The PDK used here is ASAP7 with modified .lib files: the timing, capacitance and power values were changed, while the .lef, .gds and wire RC files are unchanged. All results below are for the modified .lib, and differ from what the original PDK gives.

$ cat config.mk
export PLATFORM = asap7
export DESIGN_NAME = prog_clk_divider
export DESIGN_NICKNAME = d
export VERILOG_FILES = /design/src/rtl/div_pkg.sv /design/src/rtl/div_channel.sv /design/src/rtl/prog_clk_divider.sv
export SDC_FILE = /design/constraint.sdc
export NUM_CORES = 1
export LEC_CHECK = 0
export BC_NLDM_LIB_FILES = /design/modified/asap7sc7p5t_AO_RVT_FF_nldm_211120.lib /design/modified/asap7sc7p5t_INVBUF_RVT_FF_nldm_220122.lib /design/modified/asap7sc7p5t_OA_RVT_FF_nldm_211120.lib /design/modified/asap7sc7p5t_SIMPLE_RVT_FF_nldm_211120.lib /design/modified/asap7sc7p5t_SEQ_RVT_FF_nldm_220123.lib
export BUFFER_PORTS_ARGS = -buffer_cell BUFx2_ASAP7_75t_R
export CAP_MARGIN = 20
export CORE_AREA = 1 1 27 29.7
export CORNER = BC
export DETAILED_ROUTE_END_ITERATION = 12
export DIE_AREA = 0 0 28 30.7
export GPL_TIMING_DRIVEN = 0
export REMOVE_ABC_BUFFERS = 1
export SKIP_CTS_REPAIR_TIMING = 1
export SYNTH_ARGS = -nofsm -noshare
export SYNTH_HDL_FRONTEND = slang
export SYNTH_SLANG_ARGS = --single-unit
$ cat constraint.sdc
# times in ps, capacitances in fF
create_clock -name clk -period 575 [get_ports clk]
set_clock_uncertainty 15 [all_clocks]
set_input_delay 115 -clock clk [delete_from_list [all_inputs] [get_ports clk]]
set_output_delay 115 -clock clk [all_outputs]
set_load 3 [all_outputs]
$ cat src/rtl/div_pkg.sv
// Shared helpers and limits for the programmable clock divider.
package div_pkg;

    localparam int MAX_CH = 16;

    // Width of a channel index, never narrower than one bit.
    function automatic int ch_idx_w(input int num_ch);
        int w;
        w = $clog2(num_ch);
        return (w < 1) ? 1 : w;
    endfunction

    // Reset half-period for channel idx: clk_hz / (2 * 10^idx), at least 1.
    function automatic longint unsigned default_half(input longint unsigned clk_hz,
                                                     input int idx);
        longint unsigned div;
        longint unsigned q;
        div = 2;
        for (int k = 0; k < idx; k++) begin
            div = div * 10;
        end
        q = clk_hz / div;
        return (q == 0) ? 1 : q;
    endfunction

endpackage

$ cat src/rtl/div_channel.sv
// One divider channel: half-period counter, square wave, toggle tick, and a
// pending half-period that is only taken over at a phase boundary.
// Optional DIV_PENDING_STATUS_EN exposes the pending flag as pend_o.
module div_channel
    import div_pkg::*;
#(
    parameter int                CNT_W    = 30,
    parameter logic [CNT_W-1:0]  DEF_HALF = 1
) (
    input  logic             clk,
    input  logic             rst,
    input  logic             en,
    input  logic             sync_clr,
    input  logic             wr,
    input  logic [CNT_W-1:0] wdata,
`ifdef DIV_PENDING_STATUS_EN
    output logic             pend_o,
`endif
    output logic             tick_o,
    output logic             sq_o
);

    logic [CNT_W-1:0] cnt_q, cnt_d;
    logic [CNT_W-1:0] active_q, active_d;
    logic [CNT_W-1:0] pending_q, pending_d;
    logic             flag_q, flag_d;
    logic             sq_q, sq_d;
    logic             tick_q, tick_d;
    logic [CNT_W-1:0] eff_half;
    logic             tc;

    // Next-state: counting/toggling, then hand-over of a pending half-period.
    always_comb begin
        eff_half  = (active_q == '0) ? CNT_W'(1) : active_q;
        tc        = en && (cnt_q == eff_half - CNT_W'(1));
        cnt_d     = '0;
        sq_d      = 1'b0;
        tick_d    = 1'b0;
        active_d  = active_q;
        pending_d = pending_q;
        flag_d    = flag_q;

        if (!sync_clr && en) begin
            sq_d = sq_q;
            if (tc) begin
                sq_d   = ~sq_q;
                tick_d = 1'b1;
            end else begin
                cnt_d = cnt_q + CNT_W'(1);
            end
        end

        // Only a value that was already pending may apply; a write landing on
        // the boundary cycle waits for the following boundary.
        if (flag_q && (sync_clr || !en || tc)) begin
            active_d = pending_q;
            flag_d   = 1'b0;
        end

        if (wr) begin
            pending_d = wdata;
            flag_d    = 1'b1;
        end
    end

    // State registers; reset also discards any pending write.
    always_ff @(posedge clk or negedge rst) begin
        if (!rst) begin
            cnt_q     <= '0;
            active_q  <= DEF_HALF;
            pending_q <= DEF_HALF;
            flag_q    <= 1'b0;
            sq_q      <= 1'b0;
            tick_q    <= 1'b0;
        end else begin
            cnt_q     <= cnt_d;
            active_q  <= active_d;
            pending_q <= pending_d;
            flag_q    <= flag_d;
            sq_q      <= sq_d;
            tick_q    <= tick_d;
        end
    end

    assign tick_o = tick_q;
    assign sq_o   = sq_q;
`ifdef DIV_PENDING_STATUS_EN
    assign pend_o = flag_q;
`endif

endmodule

$ cat src/rtl/prog_clk_divider.sv
// Multi-channel programmable square-wave / tick generator.
// Optional DIV_PENDING_STATUS_EN adds pend_o, the per-channel pending flag.
module prog_clk_divider
    import div_pkg::*;
#(
    parameter int NUM_CH = 4,
    parameter int CNT_W  = 30,
    parameter int CLK_HZ = 50000000,
    localparam int CH_W  = ch_idx_w(NUM_CH)
) (
    input  logic              clk,
    input  logic              rst,
    input  logic [NUM_CH-1:0] en,
    input  logic              sync_clr,
    input  logic              cfg_we,
    input  logic [CH_W-1:0]   cfg_ch,
    input  logic [CNT_W-1:0]  cfg_half,
`ifdef DIV_PENDING_STATUS_EN
    output logic [NUM_CH-1:0] pend_o,
`endif
    output logic [NUM_CH-1:0] tick_o,
    output logic [NUM_CH-1:0] sq_o
);

    logic [NUM_CH-1:0] wr_vec;

    // Decode the config write into per-channel strobes; out-of-range indices hit nothing.
    always_comb begin
        wr_vec = '0;
        for (int i = 0; i < NUM_CH; i++) begin
            wr_vec[i] = cfg_we && (cfg_ch == CH_W'(i));
        end
    end

    for (genvar g = 0; g < NUM_CH; g++) begin : g_ch
        div_channel #(
            .CNT_W    (CNT_W),
            .DEF_HALF (CNT_W'(default_half(CLK_HZ, g)))
        ) u_ch (
            .clk      (clk),
            .rst      (rst),
            .en       (en[g]),
            .sync_clr (sync_clr),
            .wr       (wr_vec[g]),
            .wdata    (cfg_half),
`ifdef DIV_PENDING_STATUS_EN
            .pend_o   (pend_o[g]),
`endif
            .tick_o   (tick_o[g]),
            .sq_o     (sq_o[g])
        );
    end

endmodule

$ cat asap7_excerpts/config.mk
# Excerpt of asap7/config.mk
# A value set with ?= is a default, which the design's own settings replace.
export DONT_USE_CELLS          = *x1p*_ASAP7* *xp*_ASAP7*
export DONT_USE_CELLS          += SDF* ICG*
export IO_PLACER_H             ?= M4
export IO_PLACER_V             ?= M5
export PLACE_DENSITY ?= 0.60
export MIN_ROUTING_LAYER       ?= M2
export MIN_CLK_ROUTING_LAYER   ?= M4
export MAX_ROUTING_LAYER       ?= M7
$ cat asap7_excerpts/tech.lef
# Excerpt of asap7/lef/asap7_tech_1x_201209.lef
LAYER M2
  TYPE ROUTING ;
  DIRECTION HORIZONTAL ;
  WIDTH 0.018 ;
  PITCH 0.045 0.036 ;
END M2
LAYER M3
  TYPE ROUTING ;
  DIRECTION VERTICAL ;
  PITCH 0.036 ;
  WIDTH 0.018 ;
END M3
LAYER M4
  TYPE ROUTING ;
  DIRECTION HORIZONTAL ;
  PITCH 0.048 ;
  WIDTH 0.024 ;
END M4
LAYER M5
  TYPE ROUTING ;
  DIRECTION VERTICAL ;
  PITCH 0.048 ;
  WIDTH 0.024 ;
END M5
LAYER M6
  TYPE ROUTING ;
  DIRECTION HORIZONTAL ;
  PITCH 0.064 ;
  WIDTH 0.032 ;
END M6
LAYER M7
  TYPE ROUTING ;
  DIRECTION VERTICAL ;
  PITCH 0.064 ;
  WIDTH 0.032 ;
  TYPE ROUTING ;
  DIRECTION VERTICAL ;
END M7
# Excerpt of asap7/lef/asap7sc7p5t_28_R_1x_220121a.lef
SITE asap7sc7p5t
  CLASS CORE ;
  SIZE 0.054 BY 0.270 ;
END asap7sc7p5t
$ cat asap7_excerpts/setRC.tcl
# Excerpt of asap7/setRC.tcl
# kohm/um and fF/um, for estimates until the routed wires are extracted.
set_layer_rc -layer M2 -resistance 4.62311E-02 -capacitance 1.84542E-01
set_layer_rc -layer M3 -resistance 3.63251E-02 -capacitance 1.53955E-01
set_layer_rc -layer M4 -resistance 2.03083E-02 -capacitance 1.89434E-01
set_layer_rc -layer M5 -resistance 1.93005E-02 -capacitance 1.71593E-01
set_layer_rc -layer M6 -resistance 1.18619E-02 -capacitance 1.76146E-01
set_layer_rc -layer M7 -resistance 1.25311E-02 -capacitance 1.47030E-01
set_wire_rc -signal -resistance 3.23151E-02 -capacitance 1.73323E-01
set_wire_rc -clock -resistance 5.13971E-02 -capacitance 1.44549E-01
$ cat asap7_excerpts/modified/cells.lib
/* modified .lib (not the original values) */
/* An excerpt, not the whole library; the values are the modified ones that the flow read. It holds,
   for a selection of cell families, the type with the most instances after synthesis (run 1). It
   also covers part of the worst setup path after layout (run 1). Some of that path's arcs have
   their delay table, with only the index points near the path's slews and loads. The other tables
   are samples, cut to their first index points. All files have the units and conditions of the
   first. Everything else is left out. */
/* /design/modified/asap7sc7p5t_AO_RVT_FF_nldm_211120.lib (modified) */
library (asap7sc7p5t_AO_RVT_FF_nldm_211120) {
  delay_model : table_lookup;
  capacitive_load_unit (1,ff);
  leakage_power_unit : "1pW";
  time_unit : "1ps";
  voltage_unit : "1V";
  nom_voltage : 0.77;
  lu_table_template (delay_template_7x7_x1) {
    variable_1 : input_net_transition;
    variable_2 : total_output_net_capacitance;
  }
  cell (AO21x1_ASAP7_75t_R) {
    area : 0.08748;
    leakage_power () {
      value : 46.7486;
    }
    pin (Y) {
      direction : output;
      function : "(A1 * A2) + (B)";
      timing () {
        related_pin : "A1";
        timing_sense : positive_unate;
        timing_type : combinational;
        cell_rise (delay_template_7x7_x1) {
          index_1 ("5, 10");
          index_2 ("0.72, 1.44");
          values ( \
            "18.9505, 22.4464", \
            "20.2998, 23.8015" \
          );
        }
      }
    }
    pin (A1) {
      direction : input;
      capacitance : 0.551807;
      rise_capacitance : 0.551807;
      fall_capacitance : 0.544321;
    }
    pin (A2) {
      direction : input;
      capacitance : 0.564414;
      rise_capacitance : 0.564414;
      fall_capacitance : 0.564261;
    }
    pin (B) {
      direction : input;
      capacitance : 0.564672;
      rise_capacitance : 0.557868;
      fall_capacitance : 0.564672;
    }
  }
}
/* /design/modified/asap7sc7p5t_INVBUF_RVT_FF_nldm_220122.lib (modified) */
library (asap7sc7p5t_INVBUF_RVT_FF_nldm_211120) {
  lu_table_template (delay_template_7x7_x1) {
    variable_1 : input_net_transition;
    variable_2 : total_output_net_capacitance;
  }
  cell (BUFx2_ASAP7_75t_R) {
    area : 0.0729;
    leakage_power () {
      value : 53.9267;
    }
    pin (Y) {
      direction : output;
      function : "A";
      timing () {
        related_pin : "A";
        timing_sense : positive_unate;
        timing_type : combinational;
        cell_rise (delay_template_7x7_x1) {
          index_1 ("5, 10, 20");
          index_2 ("1.44, 2.88, 5.76");
          values ( \
            "16.0413, 18.9322, 24.0586", \
            "17.9688, 20.8524, 25.9819", \
            "21.3846, 24.2503, 29.3668" \
          );
        }
      }
    }
    pin (A) {
      direction : input;
      capacitance : 0.450093;
      rise_capacitance : 0.450093;
      fall_capacitance : 0.449831;
    }
  }
  cell (INVx1_ASAP7_75t_R) {
    area : 0.04374;
    leakage_power () {
      value : 17.2866;
    }
    pin (Y) {
      direction : output;
      function : "!A";
      timing () {
        related_pin : "A";
        timing_sense : negative_unate;
        timing_type : combinational;
        cell_rise (delay_template_7x7_x1) {
          index_1 ("5, 10");
          index_2 ("0.72, 1.44, 2.88");
          values ( \
            "7.05284, 9.73459, 14.9859", \
            "9.05991, 12.0182, 17.2458" \
          );
        }
      }
    }
    pin (A) {
      direction : input;
      capacitance : 0.594833;
      rise_capacitance : 0.5948;
      fall_capacitance : 0.594833;
    }
  }
}
/* /design/modified/asap7sc7p5t_OA_RVT_FF_nldm_211120.lib (modified) */
library (asap7sc7p5t_OA_RVT_FF_nldm_211120) {
  lu_table_template (delay_template_7x7_x1) {
    variable_1 : input_net_transition;
    variable_2 : total_output_net_capacitance;
  }
  cell (OA211x2_ASAP7_75t_R) {
    area : 0.11664;
    leakage_power () {
      value : 61.5272;
    }
    pin (Y) {
      direction : output;
      function : "(A1 * B * C) + (A2 * B * C)";
      timing () {
        related_pin : "A1";
        timing_sense : positive_unate;
        timing_type : combinational;
        cell_rise (delay_template_7x7_x1) {
          index_1 ("5, 10, 20");
          index_2 ("1.44, 2.88");
          values ( \
            "19.5526, 22.4659", \
            "20.9865, 23.8032", \
            "23.7472, 26.6323" \
          );
        }
      }
    }
    pin (A1) {
      direction : input;
      capacitance : 0.438344;
      rise_capacitance : 0.434678;
      fall_capacitance : 0.438344;
    }
    pin (A2) {
      direction : input;
      capacitance : 0.462039;
      rise_capacitance : 0.461754;
      fall_capacitance : 0.462039;
    }
    pin (B) {
      direction : input;
      capacitance : 0.353984;
      rise_capacitance : 0.353984;
      fall_capacitance : 0.348536;
    }
    pin (C) {
      direction : input;
      capacitance : 0.362281;
      rise_capacitance : 0.362281;
      fall_capacitance : 0.355705;
    }
  }
}
/* /design/modified/asap7sc7p5t_SIMPLE_RVT_FF_nldm_211120.lib (modified) */
library (asap7sc7p5t_SIMPLE_RVT_FF_nldm_250407) {
  lu_table_template (delay_template_7x7) {
    variable_1 : input_net_transition;
    variable_2 : total_output_net_capacitance;
  }
  power_lut_template (power_template_7x7) {
    variable_1 : input_transition_time;
    variable_2 : total_output_net_capacitance;
  }
  cell (AND2x4_ASAP7_75t_R) {
    area : 0.1458;
    pin (Y) {
      direction : output;
      function : "(A * B)";
      timing () {
        related_pin : "B";
        timing_sense : positive_unate;
        timing_type : combinational;
        cell_rise (delay_template_7x7) {
          index_1 ("10, 20");
          index_2 ("2.88, 5.76");
          values ( \
            "22.3291, 25.9177", \
            "26.0417, 29.6515" \
          );
        }
      }
    }
    pin (A) {
      direction : input;
      capacitance : 0.925198;
      rise_capacitance : 0.925198;
      fall_capacitance : 0.906658;
    }
    pin (B) {
      direction : input;
      capacitance : 0.891586;
      rise_capacitance : 0.890003;
      fall_capacitance : 0.891586;
    }
  }
  cell (AND3x1_ASAP7_75t_R) {
    area : 0.08748;
    cell_leakage_power : 28.3722;
    leakage_power () {
      value : 28.3722;
    }
    pin (Y) {
      direction : output;
      function : "(A * B * C)";
      internal_power () {
        related_pin : "C";
        rise_power (power_template_7x7) {
          index_1 ("5, 10, 20");
          index_2 ("0.72, 1.44");
          values ( \
            "0.383852, 0.394277", \
            "0.372534, 0.382846", \
            "0.362032, 0.368778" \
          );
        }
      }
    }
    pin (A) {
      direction : input;
      capacitance : 0.535724;
      rise_capacitance : 0.534986;
      fall_capacitance : 0.535724;
    }
    pin (B) {
      direction : input;
      capacitance : 0.502207;
      rise_capacitance : 0.502207;
      fall_capacitance : 0.493046;
    }
    pin (C) {
      direction : input;
      capacitance : 0.529242;
      rise_capacitance : 0.529242;
      fall_capacitance : 0.519452;
    }
  }
  cell (NAND2x1_ASAP7_75t_R) {
    area : 0.08748;
    cell_leakage_power : 37.9719;
    leakage_power () {
      value : 37.9719;
    }
    pin (Y) {
      direction : output;
      function : "(!A) + (!B)";
      timing () {
        related_pin : "A";
        timing_sense : negative_unate;
        timing_type : combinational;
        cell_rise (delay_template_7x7) {
          index_1 ("5, 10, 20");
          index_2 ("0.72, 1.44");
          values ( \
            "7.91004, 9.95234", \
            "9.58186, 11.6364", \
            "12.5402, 14.9847" \
          );
        }
      }
    }
    pin (A) {
      direction : input;
      capacitance : 0.906343;
      rise_capacitance : 0.906343;
      fall_capacitance : 0.87806;
    }
    pin (B) {
      direction : input;
      capacitance : 0.907662;
      rise_capacitance : 0.90631;
      fall_capacitance : 0.907662;
    }
  }
  cell (NOR2x1_ASAP7_75t_R) {
    area : 0.08748;
    cell_leakage_power : 28.8999;
    leakage_power () {
      value : 28.8999;
    }
    pin (Y) {
      direction : output;
      function : "(!A * !B)";
      timing () {
        related_pin : "A";
        timing_sense : negative_unate;
        timing_type : combinational;
        cell_rise (delay_template_7x7) {
          index_1 ("5, 10");
          index_2 ("0.72, 1.44, 2.88");
          values ( \
            "6.52121, 8.33682, 11.8879", \
            "7.69256, 9.56612, 13.135" \
          );
        }
      }
    }
    pin (A) {
      direction : input;
      capacitance : 0.827974;
      rise_capacitance : 0.80009;
      fall_capacitance : 0.827974;
    }
    pin (B) {
      direction : input;
      capacitance : 0.839184;
      rise_capacitance : 0.839184;
      fall_capacitance : 0.837695;
    }
  }
  cell (OR3x1_ASAP7_75t_R) {
    area : 0.08748;
    cell_leakage_power : 44.4121;
    leakage_power () {
      value : 44.4121;
    }
    pin (Y) {
      direction : output;
      function : "(A) + (B) + (C)";
    }
    pin (A) {
      direction : input;
      capacitance : 0.634084;
      rise_capacitance : 0.634084;
      fall_capacitance : 0.632893;
    }
    pin (B) {
      direction : input;
      capacitance : 0.594791;
      rise_capacitance : 0.583416;
      fall_capacitance : 0.594791;
    }
    pin (C) {
      direction : input;
      capacitance : 0.62688;
      rise_capacitance : 0.614168;
      fall_capacitance : 0.62688;
    }
  }
  cell (OR3x2_ASAP7_75t_R) {
    area : 0.10206;
    pin (Y) {
      direction : output;
      function : "(A) + (B) + (C)";
      timing () {
        related_pin : "C";
        timing_sense : positive_unate;
        timing_type : combinational;
        cell_fall (delay_template_7x7) {
          index_1 ("10, 20, 40");
          index_2 ("1.44, 2.88, 5.76");
          values ( \
            "38.9985, 43.493, 50.7533", \
            "41.6154, 46.1039, 53.375", \
            "46.1663, 50.7501, 58.1247" \
          );
        }
      }
    }
    pin (A) {
      direction : input;
      capacitance : 0.634934;
      rise_capacitance : 0.634934;
      fall_capacitance : 0.63393;
    }
    pin (B) {
      direction : input;
      capacitance : 0.59474;
      rise_capacitance : 0.583253;
      fall_capacitance : 0.59474;
    }
    pin (C) {
      direction : input;
      capacitance : 0.624106;
      rise_capacitance : 0.611457;
      fall_capacitance : 0.624106;
    }
  }
  cell (OR4x2_ASAP7_75t_R) {
    area : 0.11664;
    pin (Y) {
      direction : output;
      function : "(A) + (B) + (C) + (D)";
      timing () {
        related_pin : "D";
        timing_sense : positive_unate;
        timing_type : combinational;
        cell_fall (delay_template_7x7) {
          index_1 ("10, 20, 40, 80");
          index_2 ("1.44, 2.88, 5.76");
          values ( \
            "49.9137, 54.9614, 63.0313", \
            "52.1721, 57.2173, 65.2929", \
            "56.2293, 61.2723, 69.3557", \
            "62.1359, 67.3411, 75.6742" \
          );
        }
      }
    }
    pin (A) {
      direction : input;
      capacitance : 0.637244;
      rise_capacitance : 0.637244;
      fall_capacitance : 0.636131;
    }
    pin (B) {
      direction : input;
      capacitance : 0.595551;
      rise_capacitance : 0.584205;
      fall_capacitance : 0.595551;
    }
    pin (C) {
      direction : input;
      capacitance : 0.593333;
      rise_capacitance : 0.581502;
      fall_capacitance : 0.593333;
    }
    pin (D) {
      direction : input;
      capacitance : 0.610824;
      rise_capacitance : 0.597533;
      fall_capacitance : 0.610824;
    }
  }
  cell (OR5x2_ASAP7_75t_R) {
    area : 0.13122;
    pin (Y) {
      direction : output;
      function : "(A) + (B) + (C) + (D) + (E)";
      timing () {
        related_pin : "D";
        timing_sense : positive_unate;
        timing_type : combinational;
        cell_fall (delay_template_7x7) {
          index_1 ("20, 40");
          index_2 ("2.88, 5.76");
          values ( \
            "68.4462, 77.2633", \
            "72.9456, 81.7604" \
          );
        }
      }
    }
    pin (A) {
      direction : input;
      capacitance : 0.550245;
      rise_capacitance : 0.550245;
      fall_capacitance : 0.548789;
    }
    pin (B) {
      direction : input;
      capacitance : 0.506867;
      rise_capacitance : 0.495841;
      fall_capacitance : 0.506867;
    }
    pin (C) {
      direction : input;
      capacitance : 0.504937;
      rise_capacitance : 0.493241;
      fall_capacitance : 0.504937;
    }
    pin (D) {
      direction : input;
      capacitance : 0.504817;
      rise_capacitance : 0.492394;
      fall_capacitance : 0.504817;
    }
    pin (E) {
      direction : input;
      capacitance : 0.545531;
      rise_capacitance : 0.532394;
      fall_capacitance : 0.545531;
    }
  }
  cell (TIEHIx1_ASAP7_75t_R) {
    area : 0.04374;
    cell_leakage_power : 0.492962;
    leakage_power () {
      value : 0.492962;
    }
    pin (H) {
      direction : output;
      function : "1";
    }
  }
  cell (XNOR2x2_ASAP7_75t_R) {
    area : 0.16038;
    cell_leakage_power : 66.377;
    leakage_power () {
      value : 66.377;
    }
    pin (Y) {
      direction : output;
      function : "(A * B) + (!A * !B)";
      internal_power () {
        related_pin : "B";
        rise_power (power_template_7x7) {
          index_1 ("5, 10");
          index_2 ("1.44, 2.88, 5.76");
          values ( \
            "1.90908, 1.93921, 1.96477", \
            "1.89084, 1.91916, 1.9463" \
          );
        }
      }
    }
    pin (A) {
      direction : input;
      capacitance : 0.76839;
      rise_capacitance : 0.763839;
      fall_capacitance : 0.76839;
    }
    pin (B) {
      direction : input;
      capacitance : 0.720181;
      rise_capacitance : 0.720181;
      fall_capacitance : 0.651934;
    }
  }
  cell (XOR2x2_ASAP7_75t_R) {
    area : 0.16038;
    pin (Y) {
      direction : output;
      function : "(A * !B) + (!A * B)";
      timing () {
        related_pin : "B";
        timing_sense : non_unate;
        timing_type : combinational;
        cell_rise (delay_template_7x7) {
          index_1 ("20, 40");
          index_2 ("1.44, 2.88");
          values ( \
            "49.0495, 53.588", \
            "56.7113, 61.2295" \
          );
        }
      }
    }
    pin (A) {
      direction : input;
      capacitance : 0.707036;
      rise_capacitance : 0.65229;
      fall_capacitance : 0.707036;
    }
    pin (B) {
      direction : input;
      capacitance : 0.768035;
      rise_capacitance : 0.768035;
      fall_capacitance : 0.763392;
    }
  }
}
/* /design/modified/asap7sc7p5t_SEQ_RVT_FF_nldm_220123.lib (modified) */
library (asap7sc7p5t_SEQ_RVT_FF_nldm_220123) {
  lu_table_template (delay_template_7x7) {
    variable_1 : input_net_transition;
    variable_2 : total_output_net_capacitance;
  }
  power_lut_template (passive_power_template_7x1) {
    variable_1 : input_transition_time;
  }
  cell (DFFASRHQNx1_ASAP7_75t_R) {
    area : 0.37908;
    leakage_power () {
      value : 93.4288;
    }
    pin (QN) {
      direction : output;
      function : "IQN";
      timing () {
        related_pin : "CLK";
        timing_sense : non_unate;
        timing_type : rising_edge;
        cell_fall (delay_template_7x7) {
          index_1 ("5, 10, 20, 40");
          index_2 ("2.88, 5.76");
          values ( \
            "44.8863, 54.1343", \
            "46.3627, 55.6079", \
            "49.0551, 58.3008", \
            "53.0272, 62.2804" \
          );
        }
      }
    }
    pin (CLK) {
      direction : input;
      capacitance : 0.4629;
      rise_capacitance : 0.4629;
      fall_capacitance : 0.462721;
      internal_power () {
        when : "(!D * !RESETN * !SETN * !QN)";
        rise_power (passive_power_template_7x1) {
          index_1 ("5, 10, 20");
          values ( \
            "0.54858, 0.540642, 0.532954" \
          );
        }
      }
    }
    pin (D) {
      direction : input;
      capacitance : 0.573555;
      rise_capacitance : 0.573555;
      fall_capacitance : 0.57087;
    }
    pin (RESETN) {
      direction : input;
      capacitance : 0.738676;
      rise_capacitance : 0.738676;
      fall_capacitance : 0.736279;
    }
    pin (SETN) {
      direction : input;
      capacitance : 1.0713;
      rise_capacitance : 1.06914;
      fall_capacitance : 1.0713;
    }
    ff (IQN,IQNN) {
      clear : "!SETN";
      clocked_on : "CLK";
      next_state : "!D";
      preset : "!RESETN";
    }
  }
}
(results with the modified .lib)
### The excerpt's cells in the synthesized netlist (run 1)

Instances and area
* DFFASRHQNx1: count 372, total area 141.018 µm²
* AND3x1: count 171, total area 14.959 µm²
* AO21x1: count 163, total area 14.259 µm²
* BUFx2: count 149, total area 10.862 µm²
* NOR2x1: count 136, total area 11.897 µm²
* XNOR2x2: count 115, total area 18.444 µm²
* OA211x2: count 109, total area 12.714 µm²
* NAND2x1: count 107, total area 9.360 µm²
* XOR2x2: count 81, total area 12.991 µm²
* INVx1: count 76, total area 3.324 µm²
* OR3x1: count 64, total area 5.599 µm²
* OR3x2: count 3, total area 0.306 µm²
* OR4x2: count 2, total area 0.233 µm²
* AND2x4: count 1, total area 0.146 µm²
* OR5x2: count 1, total area 0.131 µm²
* TIEHIx1: count 1, total area 0.044 µm²
* other types (30): count 619, total area 73.410 µm²
* all cells: count 2170, total area 329.698 µm²

### Cell delays on the worst setup path of the routed design (run 1)

Extracted parasitics: loads include the wires, and delays are computed at the effective capacitance, not at the whole load.

* path kind: reg-to-reg
* clock arrival at the launching flip-flop: 85.1 ps

Arcs
* DFFASRHQNx1: timing arc CLK to QN, transitions rise to fall, input wire delay 0.0 ps, input transition 14.2 ps, output load 5.36 fF, arc delay 55.2 ps
* OR5x1: timing arc A to Y, transitions fall to fall, input wire delay 0.2 ps, input transition 38.6 ps, output load 2.11 fF, arc delay 59.4 ps
* OR5x2: timing arc D to Y, transitions fall to fall, input wire delay 0.3 ps, input transition 30.0 ps, output load 4.34 fF, arc delay 74.7 ps
* OR4x2: timing arc D to Y, transitions fall to fall, input wire delay 1.0 ps, input transition 35.6 ps, output load 5.51 fF, arc delay 67.4 ps
* OR3x2: timing arc B to Y, transitions fall to fall, input wire delay 0.9 ps, input transition 36.3 ps, output load 3.23 fF, arc delay 52.5 ps
* OR3x2: timing arc C to Y, transitions fall to fall, input wire delay 0.3 ps, input transition 23.7 ps, output load 4.05 fF, arc delay 49.7 ps
* OR4x2: timing arc D to Y, transitions fall to fall, input wire delay 0.6 ps, input transition 27.3 ps, output load 3.23 fF, arc delay 59.6 ps
* OR3x2: timing arc C to Y, transitions fall to fall, input wire delay 0.3 ps, input transition 26.5 ps, output load 3.27 fF, arc delay 48.5 ps
* XOR2x2: timing arc B to Y, transitions fall to rise, input wire delay 0.3 ps, input transition 24.0 ps, output load 1.06 fF, arc delay 49.3 ps
* AND2x4: timing arc B to Y, transitions rise to rise, input wire delay 0.1 ps, input transition 13.8 ps, output load 0.77 fF, arc delay 21.1 ps

* arrival: 626.5 ps
* data required time: 634.3 ps
* path slack: 7.7 ps

(results with the modified .lib)
==> results.ini, run 1 <==
[outcome]
outcome = finished, final reports clean

[logic_synthesis]
synth_cell_type_count = 46
syn_inst = 2170
synth_commonest_cells = DFFASRHQNx1 (372), AND3x1 (171), AO21x1 (163)
syn_area_um2 = 330
synthFlopType = DFFASRHQNx1
synth.area.top_cells = DFFASRHQNx1 (43%), XNOR2x2 (5.6%), AND3x1 (4.5%)
synthArstFlopShare_pct = 100
yosys.cell_count.top_type = DFFASRHQNx1
syn_avg_cell_area_um2 = 0.152
ys_seq_area_share_pct = 42.8
synth_top_area_cell = DFFASRHQNx1
synth_top_area_share_pct = 42.8
ys_warn_count = 1
ys_ff_latch = 372

[setup_path]
critPathRequiredTime_ps = 634
end_kind = register
critPathKind = register to register
cp-start-kind = register
cpMostUsedCell = OR3x2
timing.critical_path.fanout_max = 7
crit_path_max_incr_delay_ps = 75
path_buf_inv = 0
critPathTopFamily = simple AND/OR/NAND/NOR gates
critPathArrivalTime_ps = 627
r2r_setup_slack_ps = 8
cp_cell_sequence = OR5x1 > OR5x2 > OR4x2 > OR3x2 > OR3x2 > OR4x2 > OR3x2 > XOR2x2 > AND2x4
cp_slowest_cell = OR5x2

[clock_tree]
root_buffer = BUFx8
cts_buffers = 25
clock-sinks = 372
cts_tree = built
htreeDepth = 1
clkLatencyLatePin_ps = 90
cts.path.max_buffers = 3
clk_pin_slew_ps = 15

[global_route]
use_m4_pct = 1.38
busiest_layer = M2
grt_pass1_wl_um = 10700
use_m3_pct = 20.1
grt_pass1_vias = 19436
grt_usage_pct = 9.45
m2_usage_pct = 23.0
grt_max_degree = 103
grt.overflow.total = 0

[cells_and_area]
final_nets = 2570
postLayoutCellArea_um2 = 366
nFillCells = 3799
area_growth_pct = 11.0
layout-drive-gt1-share_pct = 27.3
diodes = 0

[route]
viasPerCell = 7.88
avgRoutedWirePerCell_um = 2.51
drc = 0
drtIter0Drc = 718
ant_nets = 0
firstDrtPassIters = 4
vias = 22182
wirelength_um = 7060

[placed_design]
gp_congestion = 0.600
dpl-instance-area_um2 = 349
dp_hpwl_um = 4900
io_buffers = 47

[run]
max_cap_viol_count = 0

[timing]
slew_headroom_pct = 14.1
drv_slew = 0
final-hold-violation-count = 0
worst_pin_slew_ps = 275
max_clock_freq_ghz = 1.76
setup_viol_count_final = 0
fin_crit_ps = 567
post-route-period-util_pct = 98.7

[floorplan]
die-area_um2 = 860
fp.dieH_um = 30.7
core_region_area_um2 = 743
dieWidth_um = 28
rows = 106
pin_count = 48
start_util_pct = 44.4

[power]
p_per_area_mw_per_mm2 = 9000
total_power_mw = 3.29
p_leak_nw = 98.2
irDropWorstVdd_uv = 3490

[worst_hold_path]
worst_hold_path_type = input port to asynchronous set/reset pin

area by class of cell:
type	count	area, um^2	area share [%]
Tie cell	372	16.3	4.45
Tap cell	266	7.76	2.12
Timing Repair Buffer	121	13.0	3.55
Clock buffer	31	8.24	2.25
Sequential cell	372	141	38.5
Inverter	76	3.32	0.908
Clock inverter	14	1.20	0.327
Multi-Input combinational cell	1562	175	47.9
report_power, final:
group	internal, mW	switching (mW)
Combinational	0.539	0.291
Sequential	1.54	0.185
Clock	0.399	0.344
final timing paths:
kind                                                              from  depth (start not counted)                               endpoint
worst min register to register  g_ch[1].u_ch.pending_q[11]$_DFFE_PN0P_                          2  g_ch[1].u_ch.active_q[11]$_DFFE_PN0P_
worst max register to register         g_ch[0].u_ch.cnt_q[0]$_DFF_PN0_                          9       g_ch[0].u_ch.cnt_q[28]$_DFF_PN0_
max in group asynchronous                                          rst                          3  g_ch[0].u_ch.active_q[24]$_DFFE_PN1P_
min in group clk                g_ch[1].u_ch.pending_q[11]$_DFFE_PN0P_                          2  g_ch[1].u_ch.active_q[11]$_DFFE_PN0P_
worst max-delay path                   g_ch[0].u_ch.cnt_q[0]$_DFF_PN0_                          9       g_ch[0].u_ch.cnt_q[28]$_DFF_PN0_
worst min-delay path                                               rst                          1          g_ch[2].u_ch.sq_o$_DFFE_PN0P_
placed cells by master, fill, tap and decap left out, types with 76 or more instances in the layout:
| cell type | instances |
|---|---|
| AND3x1 | 162 |
| AO21x1 | 160 |
| DFFASRHQNx1 | 372 |
| AOI21x1 | 115 |
| XOR2x2 | 81 |
| TIEHIx1 | 372 |
| INVx1 | 76 |
| XNOR2x2 | 115 |
| OA211x2 | 109 |
| NAND2x1 | 106 |
| NOR2x1 | 136 |
| AND2x2 | 97 |
routing by layer:
layer / part of all wire (%) / up-vias / wire (um)
M6: 0 / 0 / 0
M3: 52 / 1008 / 3670
M7: 0 / - / 0
M2: 39 / 13062 / 2740
M4: 7.5 / 70 / 530
M5: 1.6 / 0 / 114
M1: - / 8042 / -
cell families (layout without fill, tap and decap cells):
family,after synthesis,after routing,share of synthesized area [%]
XOR/XNOR,197,197,9.59
AO/OA/AOI/OAI,544,545,19.2
other,1,372,0.0133
AND/OR/NAND/NOR,818,820,23.8
buffers and inverters,238,242,4.67
flip-flops,372,372,42.8
flip-flops by register name, indices dropped and copies added (netlist names):
signal,cells
g_ch.u_ch.active_q,120
g_ch.u_ch.cnt_q,120
g_ch.u_ch.flag_q,4
g_ch.u_ch.pending_q,120
g_ch.u_ch.sq_o,4
g_ch.u_ch.tick_o,4
per-stage QoR:
stage	setup WS, ps	cells	TNS [ps]	utilization [%]	hold slack, ps
final	7.74	2814	0	49.2	13.8
after CTS	-169	2752	-16946	48.3	7.97
after detailed placement	-167	2707	-16300	47.0	30.7
after floorplan	-104	2379	-7363	-	25.9
after global placement	-408	2692	-91178	46.4	30.5
after global routing	-1.58	2814	-6.30	49.2	9.70
Note: power is estimated with default switching activity, not from simulation.
==> run 2: changes to the inputs <==
--- a/config.mk
+++ b/config.mk
@@ -13,7 +13,6 @@
 export DETAILED_ROUTE_END_ITERATION = 12
 export DIE_AREA = 0 0 28 30.7
 export GPL_TIMING_DRIVEN = 0
-export REMOVE_ABC_BUFFERS = 1
 export SKIP_CTS_REPAIR_TIMING = 1
 export SYNTH_ARGS = -nofsm -noshare
 export SYNTH_HDL_FRONTEND = slang
(results with the modified .lib)
==> run 2 against run 1 <==
Net effect: non-clock buffer count increased by 115; global-route usage rose by 0.30 points; hold slack improved by 4.4 ps; first-iteration DRC count is 22% lower; cell area is 1.1% higher; total power down 0.33%; final cell count up 3.9%; critical endpoint unchanged; largest power group unchanged.
==> results.ini, run 2 (same netlist as run 1, synthesis figures left out) <==
[outcome]
outcome = finished, final reports clean

[clock_tree]
cts.path.max_buffers = 3  ; unchanged
clkLatencyLatePin_ps = 90  ; about the same
clk_pin_slew_ps = 15  ; about the same
cts_tree = built
htreeDepth = 1  ; unchanged
cts_buffers = 24  ; -4.0%
root_buffer = BUFx8
clock-sinks = 372  ; unchanged

[cells_and_area]
layout_common_cells = DFFASRHQNx1 (372), TIEHIx1 (372), BUFx2 (194)
layout-drive-gt1-share_pct = 29.6  ; +2.3 points
final_nets = 2681  ; +4.3%
final_cell_count_no_fill = 2925  ; +3.9%
top_regs = g_ch.u_ch.active_q x120, g_ch.u_ch.cnt_q x120, g_ch.u_ch.pending_q x120
nFillCells = 3832  ; +0.87%
diodes = 0  ; unchanged
fin_util_pct = 49.8  ; +0.56 points
area_growth_pct = 12.3

[worst_hold_path]
worst_hold_path_type = input port to asynchronous set/reset pin

[setup_path]
r2r_setup_slack_ps = 7  ; about the same
timing.critical_path.fanout_max = 7  ; unchanged
critPathArrivalTime_ps = 627  ; about the same
cp-start-kind = register
critPathRequiredTime_ps = 634  ; about the same
cp_cell_sequence = BUFx3 > OR5x1 > OR5x2 > OR4x2 > OR3x2 > OR3x2 > OR4x2 > OR3x2 > XOR2x2 > AND2x4
path_buf_inv = 1  ; +1
cpMostUsedCell = OR3x2
crit_path_max_incr_delay_ps = 71  ; -4 ps
cp_slowest_cell = OR5x2
critPathKind = register to register
critPathTopFamily = simple AND/OR/NAND/NOR gates
end_kind = register

[power]
p_seq_share_pct = 51.0  ; -1.2 points
irDropWorstVdd_uv = 3500  ; +0.18%
swShare_pct = 24.7  ; -0.19 points
pwr-share-comb_pct = 26.9  ; +1.7 points
p_sw_mw = 0.811  ; -1.1%
p_leak_nw = 99.4  ; +1.3%
clockPowerShare_pct = 22.2  ; -0.4 points
p_per_area_mw_per_mm2 = 8870  ; -1.5%
p_int_mw = 2.47  ; about the same

[route]
drc = 0  ; unchanged
avgRoutedWirePerCell_um = 2.45  ; -2.3%
viasPerCell = 7.70  ; -2.4%
firstDrtPassIters = 4  ; unchanged
drtIter0Drc = 558  ; -22%
ant_nets = 0  ; unchanged
vias = 22513  ; +1.5%
wirelength_um = 7170  ; +1.5%

[placed_design]
dp_hpwl_um = 5370  ; +9.6%
gp_congestion = 0.608  ; +1.4%
io_buffers = 47  ; unchanged
dp_cells = 2858  ; +5.6%

[timing]
drv_slew = 0  ; unchanged
max_clock_freq_ghz = 1.76  ; -0.10%
fin_crit_ps = 568  ; +0.578 ps
slew_headroom_pct = 28.5  ; +14 points
post-route-period-util_pct = 98.8  ; +0.10 points
holdWs_ps = 18.2  ; +4.36 ps
setup_viol_count_final = 0  ; unchanged
final-hold-violation-count = 0  ; unchanged
worst_pin_slew_ps = 229  ; -46.2 ps

[global_route]
grt.overflow.total = 0  ; unchanged
use_m3_pct = 21.2  ; +1.1 points
busiest_layer = M2
grt_pass1_vias = 19887  ; +2.3%
use_m4_pct = 1.10  ; -0.28 points
m2_usage_pct = 23.6  ; +0.57 points
grt_max_degree = 88  ; -15%
grt_usage_pct = 9.75  ; +0.30 points
grt_pass1_wl_um = 10900  ; +2.1%

[floorplan]
rows = 106  ; unchanged
start_util_pct = 44.4  ; unchanged
die-area_um2 = 860  ; unchanged
fp.dieH_um = 30.7  ; unchanged
core_region_area_um2 = 743  ; unchanged
pin_count = 48  ; unchanged
dieWidth_um = 28  ; unchanged

[run]
max_cap_viol_count = 0  ; unchanged

[run 2: cell types whose count changed in the layout (fill, tap and decap cells not counted), moves of 3 or more]
cell,delta
BUFx2,+148
BUFx3,-23
AND3x1,+8
AND3x2,-7
BUFx16f,-6
AND4x1,+5
AND4x2,-5
AND5x2,-3
AO21x1,+3
AO21x2,-3
INVx4,-3
[run 2: through the flow]
step           power [mW]  area (um^2)  setup TNS (ps)  worst slack [ps]
6_report             3.28          370               0              7.16
2_1_floorplan        2.46          346               0              18.3
4_1_cts              3.29          368           -2652             -41.2
3_3_place_gp         2.60          357          -68290              -399
5_1_grt              3.36          370          -0.797            -0.797
3_5_place_dp         2.58          358           -2256             -35.8
[run 2: worst register-to-register path, stage delays in order, from the launching register on]
cell and delay, ps:
DFFASRHQNx1 37, BUFx3 23, OR5x1 59, OR5x2 71, OR4x2 65, OR3x2 54, OR3x2 50, OR4x2 61
OR3x2 49, XOR2x2 49, AND2x4 21
[run 2: cell type report]
cell class,instances,area [um^2],share of cell area [%]
buffer,162,12.1,3.28
clock buffer,31,8.24,2.23
clock inverter,13,0.919,0.248
inverter,76,3.32,0.898
multi-input combinational,1559,174,46.9
sequential,372,141,38.1
tap,266,7.76,2.10
tie,372,16.3,4.40
timing repair buffer,74,6.82,1.84
[run 2: per-layer routing]
layer | wire length [um] | share of wire, % | up-vias
M4 | 493 | 6.9 | 91
M5 | 111 | 1.5 | 0
M2 | 2780 | 39 | 13167
M7 | 0 | 0 | -
M6 | 0 | 0 | 0
M3 | 3780 | 53 | 997
M1 | - | - | 8258
[run 2: worst paths after layout]
kind | startpoint | to | depth (start not counted)
setup reg to reg | g_ch[0].u_ch.cnt_q[2]$_DFF_PN0_ | g_ch[0].u_ch.cnt_q[28]$_DFF_PN0_ | 10
min in group clk | g_ch[2].u_ch.active_q[6]$_DFFE_PN0P_ | g_ch[2].u_ch.active_q[6]$_DFFE_PN0P_ | 1
max in group asynchronous | rst | g_ch[0].u_ch.pending_q[22]$_DFFE_PN1P_ | 3
hold reg to reg | g_ch[2].u_ch.active_q[6]$_DFFE_PN0P_ | g_ch[2].u_ch.active_q[6]$_DFFE_PN0P_ | 1
setup / recovery | g_ch[0].u_ch.cnt_q[2]$_DFF_PN0_ | g_ch[0].u_ch.cnt_q[28]$_DFF_PN0_ | 10
hold / removal | rst | g_ch[2].u_ch.sq_o$_DFFE_PN0P_ | 1
[run 2: power groups by stage]
stage	Sequential, mW	Clock [mW]	Combinational [mW]
6_report	1.67	0.728	0.883
5_1_grt	1.68	0.765	0.918
4_1_cts	1.67	0.737	0.881
3_5_place_dp	1.70	0	0.879
3_3_place_gp	1.73	0	0.866
2_1_floorplan	1.67	0	0.784
